--- src/rtl/io_dev_arbiter.sv ---
// Shares the I/O unit's 5-bit input and output channels between the tape reader and keyboard
// on the input side, and the printer and punch on the output side. All channels use four-phase rdy/ack.
module io_dev_arbiter #(
    parameter int FIFO_DEPTH = 4
) (
    input  logic                          clk,
    input  logic                          reset,
    input  logic                          tape_rdy_from_dev,
    output logic                          tape_ack_to_dev,
    input  logic [4:0]                    tape_data_from_dev,
    input  logic                          kbd_rdy_from_dev,
    output logic                          kbd_ack_to_dev,
    input  logic [4:0]                    kbd_data_from_dev,
    input  logic                          tape_en_from_pnl,
    input  logic                          kbd_en_from_pnl,
    output logic                          input_rdy_to_io,
    input  logic                          input_ack_from_io,
    output logic [4:0]                    input_data_to_io,
    input  logic                          output_rdy_from_io,
    output logic                          output_ack_to_io,
    input  logic [4:0]                    output_data_from_io,
    output logic                          prn_rdy_to_dev,
    input  logic                          prn_ack_from_dev,
    output logic [4:0]                    prn_data_to_dev,
    output logic                          pun_rdy_to_dev,
    input  logic                          pun_ack_from_dev,
    output logic [4:0]                    pun_data_to_dev,
    input  logic                          prn_en_from_pnl,
    input  logic                          pun_en_from_pnl,
    output logic [$clog2(FIFO_DEPTH):0]   fifo_count,
    output logic                          busy_to_pnl
);

    localparam int AW = $clog2(FIFO_DEPTH);
    localparam int CW = AW + 1;

    typedef enum logic [1:0] {I_IDLE, I_DACK, I_RDY, I_WAIT} in_state_t;
    typedef enum logic       {A_IDLE, A_ACK}                 acc_state_t;
    typedef enum logic       {D_IDLE, D_SEND}                drn_state_t;

    // ------------------------------------------------------------------
    // Input side: round-robin between tape and keyboard
    // ------------------------------------------------------------------
    in_state_t  i_state;
    logic       gnt_kbd;
    logic       last_kbd;
    logic [4:0] char_q;
    logic       tape_req;
    logic       kbd_req;
    logic       pick_kbd;

    assign tape_req = tape_en_from_pnl & tape_rdy_from_dev;
    assign kbd_req  = kbd_en_from_pnl & kbd_rdy_from_dev;
    // On a tie the keyboard wins unless it was the one served last.
    assign pick_kbd = kbd_req & (~tape_req | ~last_kbd);

    assign input_data_to_io = char_q;

    // NOTE: sequential state uses non-blocking assignments so every register
    // samples the values from before the edge, independent of statement order.
    always_ff @(posedge clk) begin
        if (reset) begin
            i_state         <= I_IDLE;
            gnt_kbd         <= 1'b0;
            last_kbd        <= 1'b0;
            char_q          <= '0;
            tape_ack_to_dev <= 1'b0;
            kbd_ack_to_dev  <= 1'b0;
            input_rdy_to_io <= 1'b0;
        end else begin
            case (i_state)
                I_IDLE: begin
                    if (tape_req | kbd_req) begin
                        gnt_kbd         <= pick_kbd;
                        char_q          <= pick_kbd ? kbd_data_from_dev : tape_data_from_dev;
                        tape_ack_to_dev <= ~pick_kbd;
                        kbd_ack_to_dev  <= pick_kbd;
                        i_state         <= I_DACK;
                    end
                end
                I_DACK: begin
                    if (!(gnt_kbd ? kbd_rdy_from_dev : tape_rdy_from_dev)) begin
                        tape_ack_to_dev <= 1'b0;
                        kbd_ack_to_dev  <= 1'b0;
                        input_rdy_to_io <= 1'b1;
                        i_state         <= I_RDY;
                    end
                end
                I_RDY: begin
                    if (input_ack_from_io) begin
                        input_rdy_to_io <= 1'b0;
                        i_state         <= I_WAIT;
                    end
                end
                I_WAIT: begin
                    if (!input_ack_from_io) begin
                        last_kbd <= gnt_kbd;
                        i_state  <= I_IDLE;
                    end
                end
                default: i_state <= I_IDLE;
            endcase
        end
    end

    // ------------------------------------------------------------------
    // Output side: accept into FIFO, drain to printer and/or punch
    // ------------------------------------------------------------------
    acc_state_t a_state;
    drn_state_t d_state;
    logic [4:0]    mem [FIFO_DEPTH];
    logic [AW-1:0] wr_ptr;
    logic [AW-1:0] rd_ptr;
    logic          fifo_full;
    logic          fifo_empty;
    logic          push;
    logic          pop;
    logic          sel_prn, sel_pun;
    logic          got_prn, got_pun;
    logic          done_prn, done_pun;
    logic          all_done;
    logic [4:0]    head;

    assign fifo_full  = (fifo_count == CW'(FIFO_DEPTH));
    assign fifo_empty = (fifo_count == '0);
    assign head       = mem[rd_ptr];
    assign all_done   = (~sel_prn | done_prn) & (~sel_pun | done_pun);
    assign push       = (a_state == A_IDLE) & output_rdy_from_io & ~fifo_full;
    // A character with no enabled sink is discarded straight from D_IDLE.
    assign pop        = ((d_state == D_IDLE) & ~fifo_empty & ~prn_en_from_pnl & ~pun_en_from_pnl)
                      | ((d_state == D_SEND) & all_done);

    assign busy_to_pnl = (i_state != I_IDLE) | ~fifo_empty;

    always_ff @(posedge clk) begin
        if (reset) begin
            a_state          <= A_IDLE;
            output_ack_to_io <= 1'b0;
        end else begin
            case (a_state)
                A_IDLE: begin
                    if (push) begin
                        output_ack_to_io <= 1'b1;
                        a_state          <= A_ACK;
                    end
                end
                A_ACK: begin
                    if (!output_rdy_from_io) begin
                        output_ack_to_io <= 1'b0;
                        a_state          <= A_IDLE;
                    end
                end
                default: a_state <= A_IDLE;
            endcase
        end
    end

    // NOTE: the storage array has no reset; validity is tracked by the
    // pointers and count alone, which keeps the array plain RAM.
    always_ff @(posedge clk) begin
        if (push) mem[wr_ptr] <= output_data_from_io;
    end

    always_ff @(posedge clk) begin
        if (reset) begin
            wr_ptr     <= '0;
            rd_ptr     <= '0;
            fifo_count <= '0;
        end else begin
            if (push) wr_ptr <= wr_ptr + 1'b1;
            if (pop)  rd_ptr <= rd_ptr + 1'b1;
            case ({push, pop})
                2'b10:   fifo_count <= fifo_count + 1'b1;
                2'b01:   fifo_count <= fifo_count - 1'b1;
                default: fifo_count <= fifo_count;
            endcase
        end
    end

    always_ff @(posedge clk) begin
        if (reset) begin
            d_state         <= D_IDLE;
            sel_prn         <= 1'b0;
            sel_pun         <= 1'b0;
            got_prn         <= 1'b0;
            got_pun         <= 1'b0;
            done_prn        <= 1'b0;
            done_pun        <= 1'b0;
            prn_rdy_to_dev  <= 1'b0;
            pun_rdy_to_dev  <= 1'b0;
            prn_data_to_dev <= '0;
            pun_data_to_dev <= '0;
        end else begin
            case (d_state)
                D_IDLE: begin
                    if (!fifo_empty) begin
                        sel_prn  <= prn_en_from_pnl;
                        sel_pun  <= pun_en_from_pnl;
                        got_prn  <= 1'b0;
                        got_pun  <= 1'b0;
                        done_prn <= 1'b0;
                        done_pun <= 1'b0;
                        if (prn_en_from_pnl | pun_en_from_pnl) d_state <= D_SEND;
                    end
                end
                D_SEND: begin
                    if (all_done) begin
                        sel_prn  <= 1'b0;
                        sel_pun  <= 1'b0;
                        got_prn  <= 1'b0;
                        got_pun  <= 1'b0;
                        done_prn <= 1'b0;
                        done_pun <= 1'b0;
                        d_state  <= D_IDLE;
                    end else begin
                        // Each sink runs its own handshake; done only after its ack falls.
                        if (sel_prn && !done_prn) begin
                            if (!got_prn) begin
                                if (prn_ack_from_dev) begin
                                    prn_rdy_to_dev <= 1'b0;
                                    got_prn        <= 1'b1;
                                end else begin
                                    prn_rdy_to_dev  <= 1'b1;
                                    prn_data_to_dev <= head;
                                end
                            end else if (!prn_ack_from_dev) begin
                                done_prn <= 1'b1;
                            end
                        end
                        if (sel_pun && !done_pun) begin
                            if (!got_pun) begin
                                if (pun_ack_from_dev) begin
                                    pun_rdy_to_dev <= 1'b0;
                                    got_pun        <= 1'b1;
                                end else begin
                                    pun_rdy_to_dev  <= 1'b1;
                                    pun_data_to_dev <= head;
                                end
                            end else if (!pun_ack_from_dev) begin
                                done_pun <= 1'b1;
                            end
                        end
                    end
                end
                default: d_state <= D_IDLE;
            endcase
        end
    end

endmodule

--- config.mk ---
export PLATFORM = ihp-sg13g2
export DESIGN_NAME = io_dev_arbiter
export DESIGN_NICKNAME = d
export VERILOG_FILES = /design/src/rtl/io_dev_arbiter.sv
export SDC_FILE = /design/constraint.sdc
export NUM_CORES = 1
export LEC_CHECK = 0
export ABC_AREA = 1
export BUFFER_PORTS_ARGS = -buffer_cell sg13g2_buf_2
export CELL_PAD_IN_SITES_DETAIL_PLACEMENT = 1
export CELL_PAD_IN_SITES_GLOBAL_PLACEMENT = 1
export CORE_MARGIN = 18
export CORE_UTILIZATION = 44
export CTS_CLUSTER_SIZE = 8
export DETAILED_ROUTE_END_ITERATION = 10
export PLACE_DENSITY_LB_ADDON = 0.1
export SETUP_SLACK_MARGIN = 0.02
export SLEW_MARGIN = 20
export SYNTH_ARGS = -nofsm -noshare
export SYNTH_HDL_FRONTEND = slang
export SYNTH_SLANG_ARGS = --single-unit
--- constraint.sdc ---
create_clock -name clk -period 1.26 [get_ports clk]
set_input_delay 0.063 -clock clk [delete_from_list [all_inputs] [get_ports clk]]
set_output_delay 0.063 -clock clk [all_outputs]
set_load 0.03 [all_outputs]
==> reports/results.txt, run 1 <==
Max clock buf depth = 2
Die ar. = 21500 sq um
Initial Util = 44.7%
Max Clk Rate = 894 MHz
GRT Total Usage = 7.29%
Clk pin slew, worst setup/hold paths = 30 ps
Clk root buf = buf_4
Final setup fails = 0
Metal2 WL = 6.52 mm
Synth Cell Area = 5390 sq um
Row cnt = 29
Sequential share of the synthesized area = 56.4%
Max H-tree Level = 4
Status = finished, violations left
Synth Register Bits = 62
Hold_sp = tape_data_from_dev[3]
Setup TNS Final = 0 ps
Fillcell total = 824
Dpl hpwl = 8.52 mm
Unrepaired setup endpoints after global routing = false
Post-DP Area = 6330 sq um
Min cycle time layout = 1120 ps
Yosys warnings = 1
Critical Path Max Stage Delay = 230 ps
Post-synthesis instance total = 341
Clock Skew = 3.99 ps
Layout area overhead = 31.1%
DR pass1 iterations = 4
Clock net sink count = 62
Metal4 Wirelength = 26 um
Worst Max-Slew Pin Slew = 245 ps
Synth unique cells = 26
CP Max Fanout = 6
Tcrit/Tclk final = 88.7%
Die width = 147 um
Max-cap violations = 0
Top FF cell, synth = dfrbpq_1
CP Capture Type = register
Finished layout cell area = 7060 sq um
Mapped Avg Cell Area = 15.8 sq um
Drt total wl = 10.8 mm
DR iter-0 viols = 118
Post-route ant nets = 0
Worst-path cell chain = nand2_1 > nor2_2 > nor2_2 > nand3_1 > nand2_2 > nand2_2 > xnor2_1 > nor2_1
Worst Path Arrival = 1320 ps
Reg power frac = 55.4%
Failing checks = fanout limit
Compound-gate portion of the synthesized area = 15.7%
CTS tree = done
CP Launch Type = register
Initial antenna violation count = 0
Leakage = 304 nW
Crit path launch = d_state$_SDFF_PP0_
Metal3 WL = 4.21 mm
Largest family of logic cells by synthesized area = simple AND/OR/NAND/NOR gates
PortBufs = 51
XOR/XNOR Fraction of Synth Area = 0.270%
Max-fanout violation count = 1
Drt drc = 0
Vias in the first global route = 2745
Well Taps = 0
Worst path slowest cell = dfrbpq_1
Post-layout nets = 529
Core ar. = 12000 sq um
Setup CP Type = register to register
Peak VDD IR = 10.0 mV
R2R Path Start = d_state$_SDFF_PP0_
HP Class = input port to register
Via-to-Cell Ratio = 5.11
Pre-CTS WS = 111 ps
Worst path bufs/invs = 0
Wire length per cell = 21.4 um
I/O Pins = 52
Comb pwr share = 21.0%
CP required = 1470 ps
Post-Place Cells = 461
CTS buffer count = 17
Power Density = 905 nW/um^2
Die Y-Extent = 147 um
Pint = 4.78 mW
Largest net degree at the start of global routing = 17
R2R Setup Slk = 140 ps
NetSw = 1.61 mW
Gpl congestion = 0.452
Non-Filler Instances = 502
R2R depth = 8
# diodes = 0
Final setup margin = 142 ps
Post-synthesis mux area share = 0%
Worst rel slew slack = 90.2%
Levels on crit path = 8
Worst path top cell family by delay = simple AND/OR/NAND/NOR gates
Net Sw Frac = 25.2%
Min-Delay Path Depth = 4
Max-slew violations = 0
Share of layout cells above drive strength 1 = 19.1%
First-pass GRT wire length = 17.5 mm
Fin. Hold Viols = 0
DR vias = 2565
Insertion delay to the later sink of the worst-skew pair = 330 ps
Total congestion overflow = 0
Post-synthesis simple-gate area fraction = 21.3%
Clk pwr share = 23.6%
final timing paths:
kind,end
worst max-delay path,fifo_count[0]$_SDFFE_PP0P_
worst max register to register,fifo_count[0]$_SDFFE_PP0P_
worst min register to register,prn_data_to_dev[0]$_SDFFE_PP0P_
worst min-delay path,input_data_to_io[3]$_SDFFE_PP0P_
cell usage after synthesis (3+ instances only):
cell type / n / area (sq um)
dfrbpq_1: 62 / 3040
nand2_1: 53 / 385
o21ai_1: 45 / 408
a21oi_1: 40 / 363
inv_1: 36 / 196
nand3_1: 19 / 172
nor2_1: 17 / 123
nand2b_1: 15 / 136
nand2_2: 7 / 76.2
buf_2: 6 / 54.4
inv_2: 6 / 43.5
nor3_1: 6 / 54.4
nor2_2: 5 / 54.4
a22oi_1: 3 / 32.5
nand4_1: 3 / 32.7
nor2b_1: 3 / 27.2
nor3_2: 3 / 49.0
layout make-up:
class                           count  area (sq um)  share of cell area (%)
Sequential cell                    62          3040                    43.0
Timing Repair Buffer               90           913                    12.9
Multi-Input combinational cell    226          2010                    28.4
Inverter                           43           250                    3.55
Tie cell                           62           450                    6.37
Clock buffer                       17           392                    5.55
Clock inverter                      2          10.9                   0.154
worst register-to-register path, stage by stage, from the launching register on:
cell      delay (ps)
dfrbpq_1         230
nand2_1           80
nor2_2            50
nor2_2            80
nand3_1          230
nand2_2          100
nand2_2           70
xnor2_1          100
nor2_1            60
flip-flops by register name, indices dropped and copies added, names as in the netlist, 2 cells and up, named ones only:
signal	cells
fifo_count	3
i_state	2
input_data_to_io	5
mem	20
prn_data_to_dev	5
pun_data_to_dev	5
rd_ptr	2
wr_ptr	2
through the flow:
| step | total power [mW] | hold WS, ps | util (%) |
|---|---|---|---|
| global placement | 4.83 | 250 | 52.5 |
| CTS | 6.45 | 1.63 | 58.3 |
| finish | 6.39 | 9.45 | 58.6 |
| global route | 6.74 | 7.48 | 58.6 |
| detailed placement | 4.88 | 251 | 52.5 |
| floorplan | 4.43 | 174 | - |
placed cells by master (no fill, tap or decap), types with 3 or more instances in the layout:
| master | instances |
|---|---|
| dfrbpq_1 | 62 |
| tiehi | 62 |
| nand2_1 | 53 |
| buf_2 | 53 |
| o21ai_1 | 45 |
| a21oi_1 | 40 |
| inv_1 | 38 |
| nand3_1 | 19 |
| buf_1 | 19 |
| dlygate4sd3_1 | 18 |
| nor2_1 | 17 |
| buf_8 | 16 |
| nand2b_1 | 15 |
| nand2_2 | 7 |
| inv_2 | 6 |
| nor3_1 | 6 |
| nor2_2 | 5 |
| nand4_1 | 3 |
| a22oi_1 | 3 |
| nor2b_1 | 3 |
| nor3_2 | 3 |
per-layer routing:
metal	vias up	GRT usage [%]	part of all wire [%]
Metal4	0	0	0.24
Metal1	1444	-	-
Metal5	-	0	0
Metal3	10	10.0	39
Metal2	1111	20.5	61
cells by family after synthesis:
group,count (synthesis)
buffers and inverters,52
and+or+nand+nor,134
AOI/OAI and AO/OA,91
other,1
DFF,62
xor gates and xnor gates,1
repair_timing:
action / in CTS / in global routing
hold buffers: 18 / 0
endpoints found under the setup margin: 0 / 9
hold endpoints to repair: 32 / 0
setup buffers: 0 / 4
resized for setup: 0 / 2
power groups by stage:
stage	sequential [mW]	clock, mW	combinational (mW)
2_1_floorplan	3.58	0	0.847
3_3_place_gp	3.56	0	1.27
3_5_place_dp	3.57	0	1.31
4_1_cts	3.55	1.54	1.36
5_1_grt	3.58	1.63	1.53
6_report	3.54	1.51	1.34
Note: power is estimated with default switching activity, not from simulation.
==> run 2, diff against run 1 <==
--- a/config.mk
+++ b/config.mk
@@ -9,6 +9,7 @@
 export BUFFER_PORTS_ARGS = -buffer_cell sg13g2_buf_2
 export CELL_PAD_IN_SITES_DETAIL_PLACEMENT = 1
 export CELL_PAD_IN_SITES_GLOBAL_PLACEMENT = 1
+export CORE_ASPECT_RATIO = 1.25
 export CORE_MARGIN = 18
 export CORE_UTILIZATION = 44
 export CTS_CLUSTER_SIZE = 8
==> run 2 against run 1 <==
The flow still finishes with violations (fanout limit); die area rose by 0.23%; clock power about the same; clock-buffer cell count unchanged; design area increased by 0.69%; wire length grew 8.7%; power is 0.66% higher; critical path type unchanged; critical endpoint is now mem[0][2]$_DFFE_PP_.
==> reports/results.txt, run 2 (synthesis results as in run 1) <==
Worst path bufs/invs = 2 (was 0)
Max-slew violations = 0 (unchanged)
Peak VDD IR = 9.80 mV (was 10.0 mV)
Initial antenna violation count = 0 (unchanged)
DR iter-0 viols = 134 (was 118)
Row cnt = 32 (was 29)
HP Class = input port to register (unchanged)
Worst Path Arrival = 1310 ps (was 1320 ps)
CP Launch Type = register (unchanged)
Post-Place Cells = 460 (was 461)
Worst rel slew slack = 90.9% (was 90.2%)
Drt total wl = 11.7 mm (was 10.8 mm)
Max H-tree Level = 4 (unchanged)
Max-cap violations = 0 (unchanged)
Crit path to = mem[0][2]$_DFFE_PP_ (was fifo_count[0]$_SDFFE_PP0P_)
Finished layout cell area = 7110 sq um (was 7060 sq um)
Pre-CTS WS = 54.5 ps (was 111 ps)
Max Clk Rate = 898 MHz (was 894 MHz)
# diodes = 0 (unchanged)
Gpl congestion = 0.469 (was 0.452)
Worst path slowest cell = dfrbpq_1 (unchanged)
Die ar. = 21600 sq um (was 21500 sq um)
CTS tree = done (unchanged)
CP required = 1460 ps (was 1470 ps)
Drt drc = 0 (unchanged)
Well Taps = 0 (unchanged)
Largest net degree at the start of global routing = 17 (unchanged)
Min cycle time layout = 1110 ps (was 1120 ps)
Non-Filler Instances = 506 (was 502)
Fin. Hold Viols = 0 (unchanged)
Levels on crit path = 7 (was 8)
Post-route ant nets = 0 (unchanged)
Worst-path cell chain = nor2_2 > nand2_1 > nand2_2 > inv_2 > nand3_1 > buf_4 > o21ai_1 (was nand2_1 > nor2_2 > nor2_2 > nand3_1 > nand2_2 > nand2_2 > xnor2_1 > nor2_1)
R2R depth = 7 (was 8)
CP Capture Type = register (unchanged)
Final setup margin = 146 ps (was 142 ps)
Status = finished, violations left (unchanged)
Wire length per cell = 23.1 um (was 21.4 um)
GRT Total Usage = 7.88% (was 7.29%)
PortBufs = 51 (unchanged)
Top reg by flops = mem (unchanged)
CP Max Fanout = 8 (was 6)
Setup CP Type = register to register (unchanged)
Worst Max-Slew Pin Slew = 229 ps (was 245 ps)
Dpl hpwl = 8.79 mm (was 8.52 mm)
Failing checks = fanout limit (unchanged)
Post-layout nets = 533 (was 529)
Unrepaired setup endpoints after global routing = false (unchanged)
R2R Path Start = fifo_count[0]$_SDFFE_PP0P_ (was d_state$_SDFF_PP0_)
Share of layout cells above drive strength 1 = 19.6% (was 19.1%)
Total congestion overflow = 0 (unchanged)
Setup TNS Final = 0 ps (unchanged)
Initial Util = 45.2% (was 44.7%)
Clock Skew = 5.24 ps (was 3.99 ps)
Clock net sink count = 62 (unchanged)
DR vias = 2653 (was 2565)
Power Density = 904 nW/um^2 (was 905 nW/um^2)
Reg2reg end = mem[0][2]$_DFFE_PP_ (was fifo_count[0]$_SDFFE_PP0P_)
Tcrit/Tclk final = 88.4% (was 88.7%)
Leakage = 288 nW (was 304 nW)
Critical Path Max Stage Delay = 220 ps (was 230 ps)
Post-DP Area = 6330 sq um (about the same)
Layout area overhead = 32.0% (was 31.1%)
First-pass GRT wire length = 18.5 mm (was 17.5 mm)
Clk root buf = buf_4 (unchanged)
DR pass1 iterations = 6 (was 4)
Vias in the first global route = 2803 (was 2745)
Clk pin slew, worst setup/hold paths = 30 ps (about the same)
I/O Pins = 52 (unchanged)
CTS buffer count = 17 (unchanged)
Core ar. = 11900 sq um (was 12000 sq um)
Max FFs per register = 20 (unchanged)
Worst path top cell family by delay = simple AND/OR/NAND/NOR gates (unchanged)
R2R Setup Slk = 150 ps (was 140 ps)
Crit path launch = fifo_count[0]$_SDFFE_PP0P_ (was d_state$_SDFF_PP0_)
Die width = 135 um (was 147 um)
Via-to-Cell Ratio = 5.24 (was 5.11)
Max-fanout violation count = 1 (unchanged)
Final setup fails = 0 (unchanged)
Commonest non-fill, non-tap cells in the layout = 62 x dfrbpq_1, 62 x tiehi, 55 x buf_2 (was 62 x dfrbpq_1, 62 x tiehi, 53 x nand2_1, 53 x buf_2, 45 x o21ai_1)
Insertion delay to the later sink of the worst-skew pair = 330 ps (about the same)
Die Y-Extent = 160 um (was 147 um)
Max clock buf depth = 2 (unchanged)
==> run 2: cell count changes in the layout (fill, tap and decap cells not counted) <==
cell / delta
buf_4: +1
dlygate4sd3_1: +1
buf_2: +2
==> run 2: worst min-delay path by stage <==
stage / start / end / slack (ps) / depth (start not counted)
global placement: reset / input_data_to_io[0]$_SDFFE_PP0P_ / 250 / 2
global route: output_data_from_io[0] / mem[3][0]$_DFFE_PP_ / 6 / 3
finish: output_data_from_io[0] / mem[1][0]$_DFFE_PP_ / 10 / 3
CTS: output_data_from_io[0] / mem[1][0]$_DFFE_PP_ / 3 / 3
floorplan: prn_en_from_pnl / sel_prn$_SDFFE_PP0P_ / 170 / 2
detailed placement: reset / input_data_to_io[1]$_SDFFE_PP0P_ / 250 / 2
==> run 2: layer usage <==
| metal | track usage, % | wire [um] | vias up |
|---|---|---|---|
| Metal5 | 0 | 0 | - |
| Metal4 | 0.0848 | 262 | 0 |
| Metal3 | 10.1 | 4030 | 44 |
| Metal2 | 22.7 | 7400 | 1170 |
| Metal1 | - | - | 1439 |
==> run 2: cell type report <==
class,instances,area [sq um]
clock buffers,17,392
flip-flops and latches,62,3040
repair buffers,94,962
tie cells,62,450
fillers,820,4790
clock inverters,2,10.9
inverters,43,250
multi-input cells,226,2010
==> run 2: worst min-delay path, stage by stage <==
cell	delay, ps
buf_2	60
inv_1	100
o21ai_1	80
==> run 2: per-stage QoR <==
stage	utilization, %	power (mW)	hold WS, ps
6_report	59.7	6.43	9.58
4_1_cts	59.1	6.46	3.41
5_1_grt	59.7	6.78	6.31
3_3_place_gp	53.2	4.83	247
2_1_floorplan	-	4.43	174
3_5_place_dp	53.2	4.88	247
==> run 2: where the power goes <==
part	switching [mW]	internal, mW
Combinational	0.871	0.501
Sequential	0.215	3.33
Clock	0.554	0.959
==> run 2: what timing repair did <==
item,4_1_cts,5_1_grt
resized for setup,0,4
setup endpoints to repair,0,14
setup buffers,0,8
endpoints found under the hold margin,29,0
hold buffers,19,0
